## src/rtl/id_inst_queue.sv

```systemverilog
// Instruction queue between IF and ID: buffers {addr, inst} pairs and flushes on a taken branch.
// Define ID_QUEUE_BYPASS_EN to let an empty queue pass IF straight through to ID in the same cycle.
module id_inst_queue #(
    parameter int ADDR_W     = 32,
    parameter int INST_W     = 32,
    parameter int DEPTH      = 4,
    parameter int DELAY_SLOT = 1
) (
    input  logic                       clk,
    input  logic                       rst,
    input  logic                       if_valid,
    input  logic [ADDR_W-1:0]          if_addr,
    input  logic [INST_W-1:0]          if_inst,
    output logic                       if_ready,
    output logic                       id_valid,
    output logic [ADDR_W-1:0]          id_addr,
    output logic [INST_W-1:0]          id_inst,
    input  logic                       id_ready,
    input  logic                       flush,
    output logic [$clog2(DEPTH+1)-1:0] count
);

    localparam int PTR_W = $clog2(DEPTH);
    localparam int CNT_W = $clog2(DEPTH+1);
    localparam int ENT_W = ADDR_W + INST_W;

    logic [ENT_W-1:0] mem [DEPTH];

    logic [PTR_W-1:0] wr_ptr, rd_ptr;
    logic [PTR_W-1:0] wr_ptr_nxt, rd_ptr_nxt, rd_adv;
    logic [CNT_W-1:0] count_q, count_nxt, survivors;
    logic             push, pop, q_pop, byp_pop, store, mem_we, bypass;
    logic [ENT_W-1:0] head;

`ifdef ID_QUEUE_BYPASS_EN
    // Gated by rst so outputs still reach their reset values asynchronously.
    assign bypass = rst & if_valid & (count_q == '0);
`else
    assign bypass = 1'b0;
`endif

    // if_ready depends only on registered state, so a full queue never accepts
    // a push even when ID pops in the same cycle.
    assign if_ready = (count_q < CNT_W'(DEPTH));
    assign id_valid = (count_q != '0) | bypass;
    assign push     = if_valid & if_ready;
    assign pop      = id_valid & id_ready;
    assign byp_pop  = pop & bypass;
    assign q_pop    = pop & ~bypass;
    assign store    = push & ~byp_pop;

    assign head    = bypass ? {if_addr, if_inst} : mem[rd_ptr];
    assign id_addr = id_valid ? head[ENT_W-1:INST_W] : '0;
    assign id_inst = id_valid ? head[INST_W-1:0]     : '0;
    assign count   = count_q;

    assign rd_adv    = q_pop ? rd_ptr + PTR_W'(1) : rd_ptr;
    assign survivors = count_q - CNT_W'(q_pop);

    // Flush acts on what is left after this cycle's pop. With a delay slot the
    // oldest survivor is kept; failing that, the same-cycle push becomes the slot.
    always_comb begin
        rd_ptr_nxt = rd_ptr;
        wr_ptr_nxt = wr_ptr;
        count_nxt  = count_q;
        mem_we     = 1'b0;
        if (flush) begin
            if (DELAY_SLOT != 0 && survivors != '0) begin
                rd_ptr_nxt = rd_adv;
                wr_ptr_nxt = rd_adv + PTR_W'(1);
                count_nxt  = CNT_W'(1);
            end else if (DELAY_SLOT != 0 && store) begin
                mem_we     = 1'b1;
                rd_ptr_nxt = wr_ptr;
                wr_ptr_nxt = wr_ptr + PTR_W'(1);
                count_nxt  = CNT_W'(1);
            end else begin
                rd_ptr_nxt = wr_ptr;
                count_nxt  = '0;
            end
        end else begin
            mem_we     = store;
            rd_ptr_nxt = rd_adv;
            if (store) begin
                wr_ptr_nxt = wr_ptr + PTR_W'(1);
            end
            count_nxt = count_q + CNT_W'(store) - CNT_W'(q_pop);
        end
    end

    always_ff @(posedge clk or negedge rst) begin
        if (!rst) begin
            wr_ptr  <= '0;
            rd_ptr  <= '0;
            count_q <= '0;
        end else begin
            wr_ptr  <= wr_ptr_nxt;
            rd_ptr  <= rd_ptr_nxt;
            count_q <= count_nxt;
        end
    end

    // Storage is deliberately left out of reset; count gates every read.
    always_ff @(posedge clk) begin
        if (mem_we) begin
            mem[wr_ptr] <= {if_addr, if_inst};
        end
    end

endmodule
```

## config.mk

```make
export PLATFORM = ihp-sg13g2
export DESIGN_NAME = id_inst_queue
export DESIGN_NICKNAME = d
export VERILOG_FILES = /design/src/rtl/id_inst_queue.sv
export SDC_FILE = /design/constraint.sdc
export NUM_CORES = 1
export LEC_CHECK = 0
export BUFFER_PORTS_ARGS = -buffer_cell sg13g2_buf_2
export CORE_MARGIN = 24
export CORE_UTILIZATION = 35
export DETAILED_ROUTE_END_ITERATION = 8
export SLEW_MARGIN = 0
export SYNTH_ARGS = -nofsm -noshare
export SYNTH_HDL_FRONTEND = slang
export SYNTH_SLANG_ARGS = --single-unit
```

## constraint.sdc

```tcl
create_clock -name clk -period 3.5 [get_ports clk]
set_clock_uncertainty 0.2 [all_clocks]
set_input_delay 0.175 -clock clk [delete_from_list [all_inputs] [get_ports clk]]
set_output_delay 0.175 -clock clk [all_outputs]
set_load 0.02 [all_outputs]
```

==> results of run 1 <==
-- flip-flops by register name (all words and copies together) (netlist names) --
signal / cells
wr_ptr: 2
count: 3
rd_ptr: 2
mem: 256
-- worst register-to-register path, delay by kind of cell (launching register included) --
family	cells	stage delay, ps
AND/OR/NAND/NOR	2	760
buffers and inverters	2	580
AO/OA/AOI/OAI	1	310
flip-flops	1	230
multiplexers	1	180
-- layer usage --
metal | GRT usage, % | up-vias | wire, um
Metal4 | 0.139 | 0 | 422
Metal1 | - | 3845 | -
Metal5 | 0 | - | 0
Metal3 | 9.97 | 45 | 18300
Metal2 | 13.2 | 3116 | 20300
-- report_power, final --
part	switching (mW)	internal [mW]
sequential	0.518	6.12
clock	0.915	1.84
combinational	1.38	2.25
total	2.82	10.2
-- what timing repair did --
item	4_1_cts	5_1_grt
hold endpoints to repair	269	0
hold buffers	68	0
gates resized for setup	0	0
-- placed cells by master (no fill, tap or decap), drive strengths merged --
master       count
buf            264
dfrbpq         263
mux2           258
tiehi          256
dlygate4sd3     68
and2            65
mux4            64
nor2             7
nand2            6
o21ai            6
inv              5
or2              3
a21oi            3
xnor2            3
nand3            3
nand2b           3
nand4            2
nand3b           2
nor2b            2
or3              1
a221oi           1
a22oi            1
xor2             1
-- cell type report --
cell class	instances	area, um^2
fill	3408	33700
sequential	263	12900
multi-input combinational	431	8150
timing repair buffer	283	2930
clock buffer	49	2030
tie	256	1860
inverter	4	21.8
clock inverter	1	5.44
-- metrics by stage --
stage	instance area (um^2)	hold slack (ps)
2_1_floorplan	23900	27.7
3_3_place_gp	24700	108
3_5_place_dp	24700	109
4_1_cts	27900	6.92
5_1_grt	27900	30.4
6_report	27900	39.1
-- cell families after synthesis --
group | Yosys count | synth area share [%]
buffers and inverters | 62 | 4.57
other | 1 | 0.0329
AOI/OAI and AO/OA | 11 | 0.485
muxes | 322 | 32.3
DFF | 263 | 58.4
and+or+nand+nor | 94 | 3.88
xor gates and xnor gates | 4 | 0.263
-- how the worst max path moves through the flow --
stage	start	slack [ps]	cells after the start	endpoint
2_1_floorplan	count[1]	2000	8	mem[3][10]
4_1_cts	count[2]	1090	6	mem[0][36]
5_1_grt	count[0]	930	6	mem[0][36]
3_5_place_dp	count[2]	1090	6	mem[0][36]
6_report	count[2]	1120	6	mem[0][36]
3_3_place_gp	count[2]	1220	6	mem[0][44]
==> summary.md, run 1 <==
| Metric | Value |
|---|---|
| Status | `finished, final reports clean` |
| Syn_area_per_cell | `29.1 um^2` |
| Hold path endpoint | `rd_ptr[1]` |
| VDD IR max | `3280 uV` |
| CP max FO | `8` |
| Leak pwr | `2330 nW` |
| DRC | `0` |
| Share of the synthesized area in the top cell type | `58.4%` |
| Sequential cell area fraction in the yosys report | `between 50% and 60%` |
| Vias in the first global route | `7943` |
| Crit-path most repeated cell | `buf_1` |
| CTS tree | `done` |
| Clock buffer depth | `3` |
| Net count reported at finish | `1350` |
| Final hold vios | `0` |
| Slowest library cell on the worst path | `nand3b_1` |
| CTS clk-pin slew, worst paths | `30 ps` |
| Max-cap violations | `0` |
| Top post-synthesis cells by area | `dfrbpq_1 (58%), mux2_1 (21%), mux4_1 (11%), and2_1 (2.7%), buf_16 (1.4%)` |
| Critical Path Sink Type | `register` |
| Period Utilization, post-route | `between 60% and 70%` |
| WP data arrival | `around 2400 ps` |
| Number of diodes | `0` |
| Post-Place Setup Slack | `1090 ps` |
| TritonRoute pass-1 iters | `4` |
| CP max stage delay | `roughly 600 ps` |
| Hold Startpoint | `id_ready` |
| Setup CP Type | `register to register` |
| DIE AREA | `0.0894 mm^2` |
| Slew @ Worst Pin | `a little under 600 ps` |
| CTS sink cnt | `263` |
| RSZ-0062 raised after global routing | `no` |
| Num CTS Buffers | `42` |
| Min-delay worst type | `primary input to register` |
| Post-CTS Setup Bufs | `0` |
| Leading area contributor after synthesis | `dfrbpq_1` |
| Worst EP required | `3480 ps` |
| Post-route ant nets | `0` |
| Final core occ | `45.3%` |
| Launching point of the worst reg2reg path | `count[2]` |
| Dpl hpwl | `29500 um` |
| Final Wtd Congestion | `0.513` |
| Commonest cells in the synthesized netlist | `dfrbpq_1 (263), mux2_1 (254), and2_1 (65), mux4_1 (64), buf_1 (20)` |
| Top-count cell post-synth | `dfrbpq_1` |
| WP buf/inv | `2` |
| Worst R2R Path Depth | `6` |
| N_taps | `0` |
| Worst setup margin | `1120 ps` |
| WL per Instance | `slightly above 30 um` |
| Root Buffer | `buf_8` |
| Final Non-Filler Cells | `about 1300` |
| Row cnt | `65` |
| Total global-route track usage | `5.74%` |
| Power, Total | `13.0 mW` |
| First-pass GRT wire length | `about 59000 um` |
| Max Transition Viols Final | `0` |
| Hold path depth | `4` |
| Initial DRC count | `228` |
| I/O Buffers | `137` |
| Global route overflow | `0` |
| FMAX | `421 MHz` |
| Final min period | `2380 ps` |
| Area growth from synthesis to layout | `26.4%` |
| DR vias | `~7000` |
| Setup TNS | `0 ps` |
| IO Pins | `roughly 140` |
| Core ar. | `0.0616 mm^2` |
| Clock Latency Late Sink | `~300 ps` |
| Top FF cell, synth | `dfrbpq_1` |
| Sequence of cells on the critical path | `or2_1 -> o21ai_1 -> nand3b_1 -> buf_1 -> buf_1 -> mux2_1` |
| Initial antenna violation count | `0` |
| Largest delay contributor family on the critical path | `simple AND/OR/NAND/NOR gates` |
| P per Cell Area | `roughly 470 mW/mm^2` |
| Share of cells above drive strength 1 | `between 10% and 20%` |
| Final setup viols | `0` |
| Largest net degree at the start of global routing | `9` |
| Setup slack, reg-to-reg | `between 1000 and 1500 ps` |
| Worst setup SP type | `register` |
| Die W | `roughly 300 um` |
| Max-fanout violation count | `0` |
| Synthesized cell area | `0.0220 mm^2` |
| Synth Warn # | `1` |
| Cells after Synth | `around 760` |
| Htree depth | `3` |
| DP Cell Count | `1169` |
| Drt via density | `5.44` |
| Die H | `299 um` |
| Register bit total from synthesis | `263` |
| Worst R2R End | `mem[0][36]` |
| Initial Utilization | `35.8%` |
| Worst slew margin | `between 70 and 80%` |
| Routed WL | `39000 um` |
| Distinct cells, synth | `29` |
No activity file was read; power rests on OpenSTA's default activity.
==> run 2: changes to the inputs <==
- clock period: 3.5 -> 2.5 ns (I/O delays scaled with it)
==> run 2 against run 1 <==
Effect of this change: routed wire length grew 2.8%; setup slack worse by 540 ps; first-iteration DRC count shrank 15%; sequential power rose by 40%; die area is the same; register-to-register slack worse by 500 ps; cell count increased by 0.39%; global-route usage up 0.17 points; non-clock buffer count rose by 5; combinational power increased by 41%; critical path depth unchanged; via count up 0.50%; critical path type is now register to output port.
==> summary.md, run 2 (same netlist as run 1, synthesis figures left out) <==
| Metric | Value |
|---|---|
| DR vias | `7041 (+0.50%)` |
| Max-cap violations | `0 (unchanged)` |
| First-pass GRT wire length | `61300 um (+3.0%)` |
| Sw Ratio | `21.8% (+0.17 points)` |
| Gate power share | `28.1% (+0.2 points)` |
| Initial Utilization | `35.8% (unchanged)` |
| Register area | `0.0129 mm^2 (unchanged)` |
| P per Cell Area | `654 mW/mm^2 (+40%)` |
| Final min period | `approximately 1900 ps` |
| N_taps | `0 (unchanged)` |
| Hold path endpoint | `mem[0][50]` |
| Int Pwr | `14.3 mW (+40%)` |
| Num CTS Buffers | `42 (unchanged)` |
| Slowest library cell on the worst path | `buf_1` |
| DR WL Metal4 | `131 um (-69%)` |
| Vias in the first global route | `8248 (+3.8%)` |
| Largest register FFs | `256 (unchanged)` |
| CTS sink cnt | `263 (unchanged)` |
| Clock Latency Late Sink | `310 ps (about the same)` |
| FMAX | `521 MHz` |
| Initial DRC count | `193 (-15%)` |
| DRC | `0 (unchanged)` |
| Row cnt | `65 (unchanged)` |
| Worst EP required | `2170 ps (-1310 ps)` |
| Clock buffer depth | `3 (unchanged)` |
| Sequence of cells on the critical path | `buf_1 -> or3_2 -> buf_1 -> buf_1 -> and2_1 -> buf_2` |
| Final Wtd Congestion | `0.517 (+0.88%)` |
| Most common cell after layout, fill and taps aside | `dfrbpq_1` |
| DIE AREA | `0.0894 mm^2 (unchanged)` |
| Clock network fraction of total power | `21.1% (about the same)` |
| Drt via density | `5.45 (+0.11%)` |
| Min-delay worst type | `register to register` |
| Global route overflow | `0 (unchanged)` |
| Commonest cells after routing, fill and taps aside | `dfrbpq_1 (263), tiehi (256), mux2_1 (254)` |
| Final Non-Filler Cells | `1292 (+0.39%)` |
| Initial antenna violation count | `0 (unchanged)` |
| Max Transition Viols Final | `0 (unchanged)` |
| Number of diodes | `0 (unchanged)` |
| CTS tree | `done` |
| Post-route ant nets | `0 (unchanged)` |
| Root Buffer | `buf_8` |
| TritonRoute pass-1 iters | `4 (unchanged)` |
| CP max FO | `8 (unchanged)` |
| Worst R2R End | `mem[0][40]` |
| CP max stage delay | `280 ps (-330 ps)` |
| Htree depth | `3 (unchanged)` |
| Hold Startpoint | `mem[0][50]` |
| Switching power | `3.98 mW (+41%)` |
| Largest net degree at the start of global routing | `9 (unchanged)` |
| Max-fanout violation count | `0 (unchanged)` |
| Reg power frac | `50.8% (about the same)` |
| Critical Path Sink Type | `output port` |
| WP data arrival | `1590 ps (-770 ps)` |
| Routed WL | `40100 um (+2.8%)` |
| Worst setup SP type | `register` |
| Share of cells above drive strength 1 | `15.7% (+0.17 points)` |
| CTS clk-pin slew, worst paths | `30 ps (about the same)` |
| Design area | `0.0279 mm^2 (+0.25%)` |
| Metal2 wire length | `21300 um (+4.8%)` |
| I/O Buffers | `137 (unchanged)` |
| Worst R2R Path Depth | `6 (unchanged)` |
| Final setup viols | `0 (unchanged)` |
| Multi-input gate area | `0.00815 mm^2 (unchanged)` |
| Filler Cell Count | `3433 (+0.73%)` |
| VDD IR max | `7010 uV (+110%)` |
| WL per Instance | `31.0 um (+2.4%)` |
| Setup CP Type | `register to output port` |
| Die W | `299 um (unchanged)` |
| Total global-route track usage | `5.92% (+0.17 points)` |
| Core ar. | `0.0616 mm^2 (unchanged)` |
| IO Pins | `138 (unchanged)` |
| Period Utilization, post-route | `76.8%` |
| Net count reported at finish | `1355 (+0.37%)` |
| Area growth from synthesis to layout | `26.8%` |
| Slew @ Worst Pin | `430 ps (-164 ps)` |
| Post-DP Area | `0.0248 mm^2 (about the same)` |
| Setup TNS | `0 ps (unchanged)` |
| Max Used Layer | `Metal4` |
| Final core occ | `45.4% (+0.11 points)` |
| RSZ-0062 raised after global routing | `no` |
| DR WL Metal3 | `18700 um (+2.2%)` |
| Die H | `299 um (unchanged)` |
| Setup slack, reg-to-reg | `620 ps (-500 ps)` |
| Final hold vios | `0 (unchanged)` |
| Reg with most FFs | `mem` |
| Dpl hpwl | `29900 um (+1.6%)` |
| Leak pwr | `2320 nW (-0.20%)` |
| Launching point of the worst reg2reg path | `count[2]` |
| Status | `finished, final reports clean` |
| DP Cell Count | `1171 (+0.17%)` |
| Crit-path most repeated cell | `buf_1` |
| Worst slew margin | `82.8% (+6.5 points)` |
| Hold path depth | `1 (-3)` |
## run 2: repair_timing
item                                   4_1_cts  5_1_grt
hold buffers                                71        0
resized for setup                            0        0
setup buffers                                0        0
endpoints found under the hold margin      270        0
## run 2: critical path, delay by kind of cell, from the launching register on
family | cells | cell delay [ps]
buffers and inverters | 4 | 760
DFF | 1 | 170
and+or+nand+nor | 2 | 350
## run 2: worst max-delay path by stage
stage | from | endpoint
floorplan | count[1] | mem[3][10]
global placement | count[2] | mem[3][0]
detailed placement | count[2] | mem[0][63]
CTS | count[1] | id_inst[3]
global route | count[1] | id_inst[3]
finish | count[1] | id_inst[3]
## run 2: power groups by stage
stage	Combinational (mW)	Sequential, mW	Clock, mW
after global routing	5.59	9.47	4.06
final	5.14	9.28	3.86
after detailed placement	5.15	9.36	0
after CTS	5.26	9.31	3.92
after floorplan	4.08	9.04	0
after global placement	5.09	9.31	0
## run 2: layer usage
| layer | vias to the layer above | global-route usage [%] |
|---|---|---|
| Metal2 | 3154 | 14.0 |
| Metal5 | - | 0 |
| Metal4 | 0 | 0 |
| Metal3 | 24 | 10.1 |
| Metal1 | 3863 | - |
## run 2: layout make-up
cell class / count / area share (%)
repair buffers: 288 / 10.7
flip-flops and latches: 263 / 46.1
clock buffers: 49 / 7.25
multi-input cells: 431 / 29.2
clock inverters: 1 / 0.0195
inverters: 4 / 0.0779
tie cells: 256 / 6.65
## run 2: metrics by stage
stage	hold WS [ps]	setup WS (ps)	total power [mW]
5_1_grt	124	395	19.1
3_5_place_dp	108	591	14.5
6_report	113	581	18.3
2_1_floorplan	-22.3	1000	13.1
3_3_place_gp	102	655	14.4
4_1_cts	117	490	18.5
==> run 3: changes to the inputs <==
- ABC_AREA: unset -> 1
- clock period: 2.5 -> 2 ns (I/O delays scaled with it)
==> run 3 against run 2 <==
Effect of this change: via count up 53%; first-iteration DRC count up 140%; register-to-register slack worse by 520 ps; worst hold slack worse by 29 ps; clock power up 26%; critical path depth up 4; non-clock buffer count up 113; sequential share of layout area down 3.5 points; flip-flop and latch count unchanged; die area up 9.4%; setup slack worse by 480 ps.
==> summary.md, run 3 <==
| Metric | Value |
|---|---|
| Status | `finished, final reports clean` |
| Max Transition Viols Final | `0 (unchanged)` |
| Final min period | `1900 ps` |
| Vias in the first global route | `11202 (+36%)` |
| Worst R2R End | `count[1]` |
| Power, Total | `23.4 mW (+28%)` |
| CTS clk-pin slew, worst paths | `30 ps (about the same)` |
| Reg with most FFs | `mem` |
| Leak pwr | `2610 nW (+12%)` |
| Worst setup margin | `99.2 ps (-481 ps)` |
| CTS tree | `done` |
| CTS sink cnt | `263 (unchanged)` |
| Clock buffer depth | `3 (unchanged)` |
| Final Non-Filler Cells | `2052 (+59%)` |
| Max-fanout violation count | `0 (unchanged)` |
| Compound-Gate Fraction of Synth Area | `17.0% (+17 points)` |
| First-pass GRT wire length | `73600 um (+20%)` |
| Initial Utilization | `35.6% (-0.25 points)` |
| DP Cell Count | `1929 (+65%)` |
| Largest register FFs | `256 (unchanged)` |
| Area share of and/or/nand/nor cells after synthesis | `18.3% (+14 points)` |
| Number of diodes | `0 (unchanged)` |
| Routed WL | `47000 um (+17%)` |
| Post-Place Setup Slack | `208 ps (-383 ps)` |
| Top-count cell post-synth | `o21ai_1` |
| CP max FO | `6 (-2)` |
| Largest net degree at the start of global routing | `9 (unchanged)` |
| Area growth from synthesis to layout | `23.3%` |
| Commonest cells after routing, fill and taps aside | `o21ai_1 (328), dfrbpq_1 (260), tiehi (256)` |
| DRC | `0 (unchanged)` |
| Final hold vios | `0 (unchanged)` |
| Crit-path most repeated cell | `nand2_1` |
| Global route overflow | `0 (unchanged)` |
| Share of cells above drive strength 1 | `19.8% (+4.1 points)` |
| Die H | `313 um (+4.6%)` |
| Setup slack, reg-to-reg | `100 ps (-520 ps)` |
| Sequential cell area fraction in the yosys report | `52.5% (-5.9 points)` |
| Filler Cell Count | `4201 (+22%)` |
| XOR/XNOR Fraction of Synth Area | `0.118% (-0.15 points)` |
| Final Wtd Congestion | `0.508 (-1.8%)` |
| P per Cell Area | `774 mW/mm^2 (+18%)` |
| Htree depth | `3 (unchanged)` |
| IO Pins | `138 (unchanged)` |
| Top FF cell, synth | `dfrbpq_1` |
| WP buf/inv | `2 (-2)` |
| Largest family of logic cells by synthesized area | `simple AND/OR/NAND/NOR gates` |
| Largest delay contributor family on the critical path | `buffers and inverters` |
| Worst EP required | `2000 ps (-170 ps)` |
| Drt via density | `5.24 (-3.9%)` |
| Core ar. | `0.0690 mm^2 (+12%)` |
| TritonRoute pass-1 iters | `6 (+2)` |
| Synthesized cell area | `0.0245 mm^2 (+11%)` |
| Max-cap violations | `0 (unchanged)` |
| VDD IR max | `12800 uV (+83%)` |
| WP data arrival | `1900 ps (+310 ps)` |
| Multi-input gate area | `0.00870 mm^2 (+6.8%)` |
| Post-synthesis mux area share | `0% (-32 points)` |
| Worst setup SP type | `register` |
| Setup CP Type | `register to register` |
| Total global-route track usage | `6.27% (+0.35 points)` |
| Root Buffer | `buf_8` |
| Min-delay worst type | `register to register` |
| DR vias | `10746 (+53%)` |
| Worst setup endpoint | `count[1]` |
| I/O Buffers | `137 (unchanged)` |
| Cells after Synth | `1454 (+92%)` |
| Post-route ant nets | `0 (unchanged)` |
| Initial antenna violation count | `0 (unchanged)` |
| Synth Warn # | `1 (unchanged)` |
| Net count reported at finish | `2115 (+56%)` |
| N_taps | `0 (unchanged)` |
| Clock Latency Late Sink | `320 ps (about the same)` |
| FMAX | `526 MHz` |
| Row cnt | `69 (+6.2%)` |
| Slowest library cell on the worst path | `dlygate4sd3_1` |
| Sequence of cells on the critical path | `nor2_2 -> nand2_2 -> nand2_1 -> nand2_1 -> a21oi_2 -> nand2_1 -> nand2_1 -> dlygate4sd3_1 -> nor2_1 -> dlygate4sd3_1` |
| Critical Path Sink Type | `register` |
| Most common cell after layout, fill and taps aside | `o21ai_1` |
| Crit. Startpoint | `count[2]` |
| Leading area contributor after synthesis | `dfrbpq_1` |
| Register area | `0.0129 mm^2 (about the same)` |
| Dpl hpwl | `36100 um (+21%)` |
| Launching point of the worst reg2reg path | `count[2]` |
| Worst R2R Path Depth | `10 (+4)` |
| DIE AREA | `0.0978 mm^2 (+9.4%)` |
| Top post-synthesis cells by area | `dfrbpq_1 (53%), o21ai_1 (12%), nand2_2 (7.6%), a21oi_1 (4.9%), nand2b_1 (4.7%)` |
| Final setup viols | `0 (unchanged)` |
| Distinct cells, synth | `22 (-24%)` |
| Die W | `313 um (+4.6%)` |
| Critical path depth | `10 (+4)` |
| Share of the synthesized area in the top cell type | `52.5% (-5.9 points)` |
| Commonest cells in the synthesized netlist | `o21ai_1 (328), dfrbpq_1 (263), nand2_2 (172), inv_1 (136), a21oi_1 (133)` |
| Syn_area_per_cell | `16.9 um^2 (-42%)` |
| Num CTS Buffers | `42 (unchanged)` |
| Period Utilization, post-route | `95.0%` |
| Register bit total from synthesis | `263 (unchanged)` |
| CP max stage delay | `370 ps (+90 ps)` |
| Worst slew margin | `89.8% (+7.0 points)` |
| Initial DRC count | `466 (+140%)` |
| WL per Instance | `22.9 um (-26%)` |
| Slew @ Worst Pin | `256 ps (-175 ps)` |
-- run 3: timing repair --
| action | 4_1_cts | 5_1_grt |
|---|---|---|
| endpoints found under the setup margin | 0 | 47 |
| hold buffers | 71 | 0 |
| resized for setup | 0 | 7 |
| setup buffers | 0 | 2 |
| hold endpoints to repair | 270 | 0 |
-- run 3: tightest hold or removal path: cells and delay by family (launching register included) --
kind	cells	cell delay, ps
flip-flops	1	170
AO/OA/AOI/OAI	1	40
AND/OR/NAND/NOR	1	40
-- run 3: cells by family after synthesis --
family / Yosys count
flip-flops: 263
AO/OA/AOI/OAI: 461
other: 1
buffers and inverters: 247
XOR/XNOR: 2
AND/OR/NAND/NOR: 480
-- run 3: worst min-delay path by stage --
stage          cells after the start          to       start  slack (ps)
2_1_floorplan                      0    count[0]         rst          -3
3_3_place_gp                       2  mem[1][53]  mem[1][53]          70
3_5_place_dp                       2  mem[0][18]  mem[0][18]          80
4_1_cts                            2  mem[0][38]  mem[0][38]          90
5_1_grt                            2  mem[1][41]  mem[1][41]         100
6_report                           2   mem[1][3]   mem[1][3]          80
-- run 3: final cells by class --
class                   instances  share of cell area, %
flip-flops and latches        263                   42.6
clock buffers                  49                   6.70
multi-input cells             943                   28.8
clock inverters                 1                 0.0180
tie cells                     256                   6.14
repair buffers                401                   13.2
inverters                     139                   2.54
-- run 3: where the power goes --
group | internal [mW] | switching (mW)
Clock | 3.22 | 1.63
Sequential | 10.4 | 0.899
Combinational | 3.05 | 4.25
Total | 16.6 | 6.78
-- run 3: metrics by stage --
step / TNS, ps / hold WS (ps) / util (%) / cell area, um^2
global placement: 0 / 74.2 / 39.2 / 27000
finish: 0 / 84.4 / 43.8 / 30200
floorplan: 0 / -2.99 / - / 26400
detailed placement: 0 / 78.8 / 39.2 / 27000
CTS: 0 / 86.9 / 43.8 / 30200
global route: -7.75 / 95.0 / 43.8 / 30200
-- run 3: metal layers --
metal	part of all wire (%)	vias up	wire length [um]	global-route usage, %
Metal1	-	5884	-	-
Metal4	1.2	0	566	0.0260
Metal5	0	-	0	0
Metal2	55	4745	25900	15.4
Metal3	44	117	20500	10.1
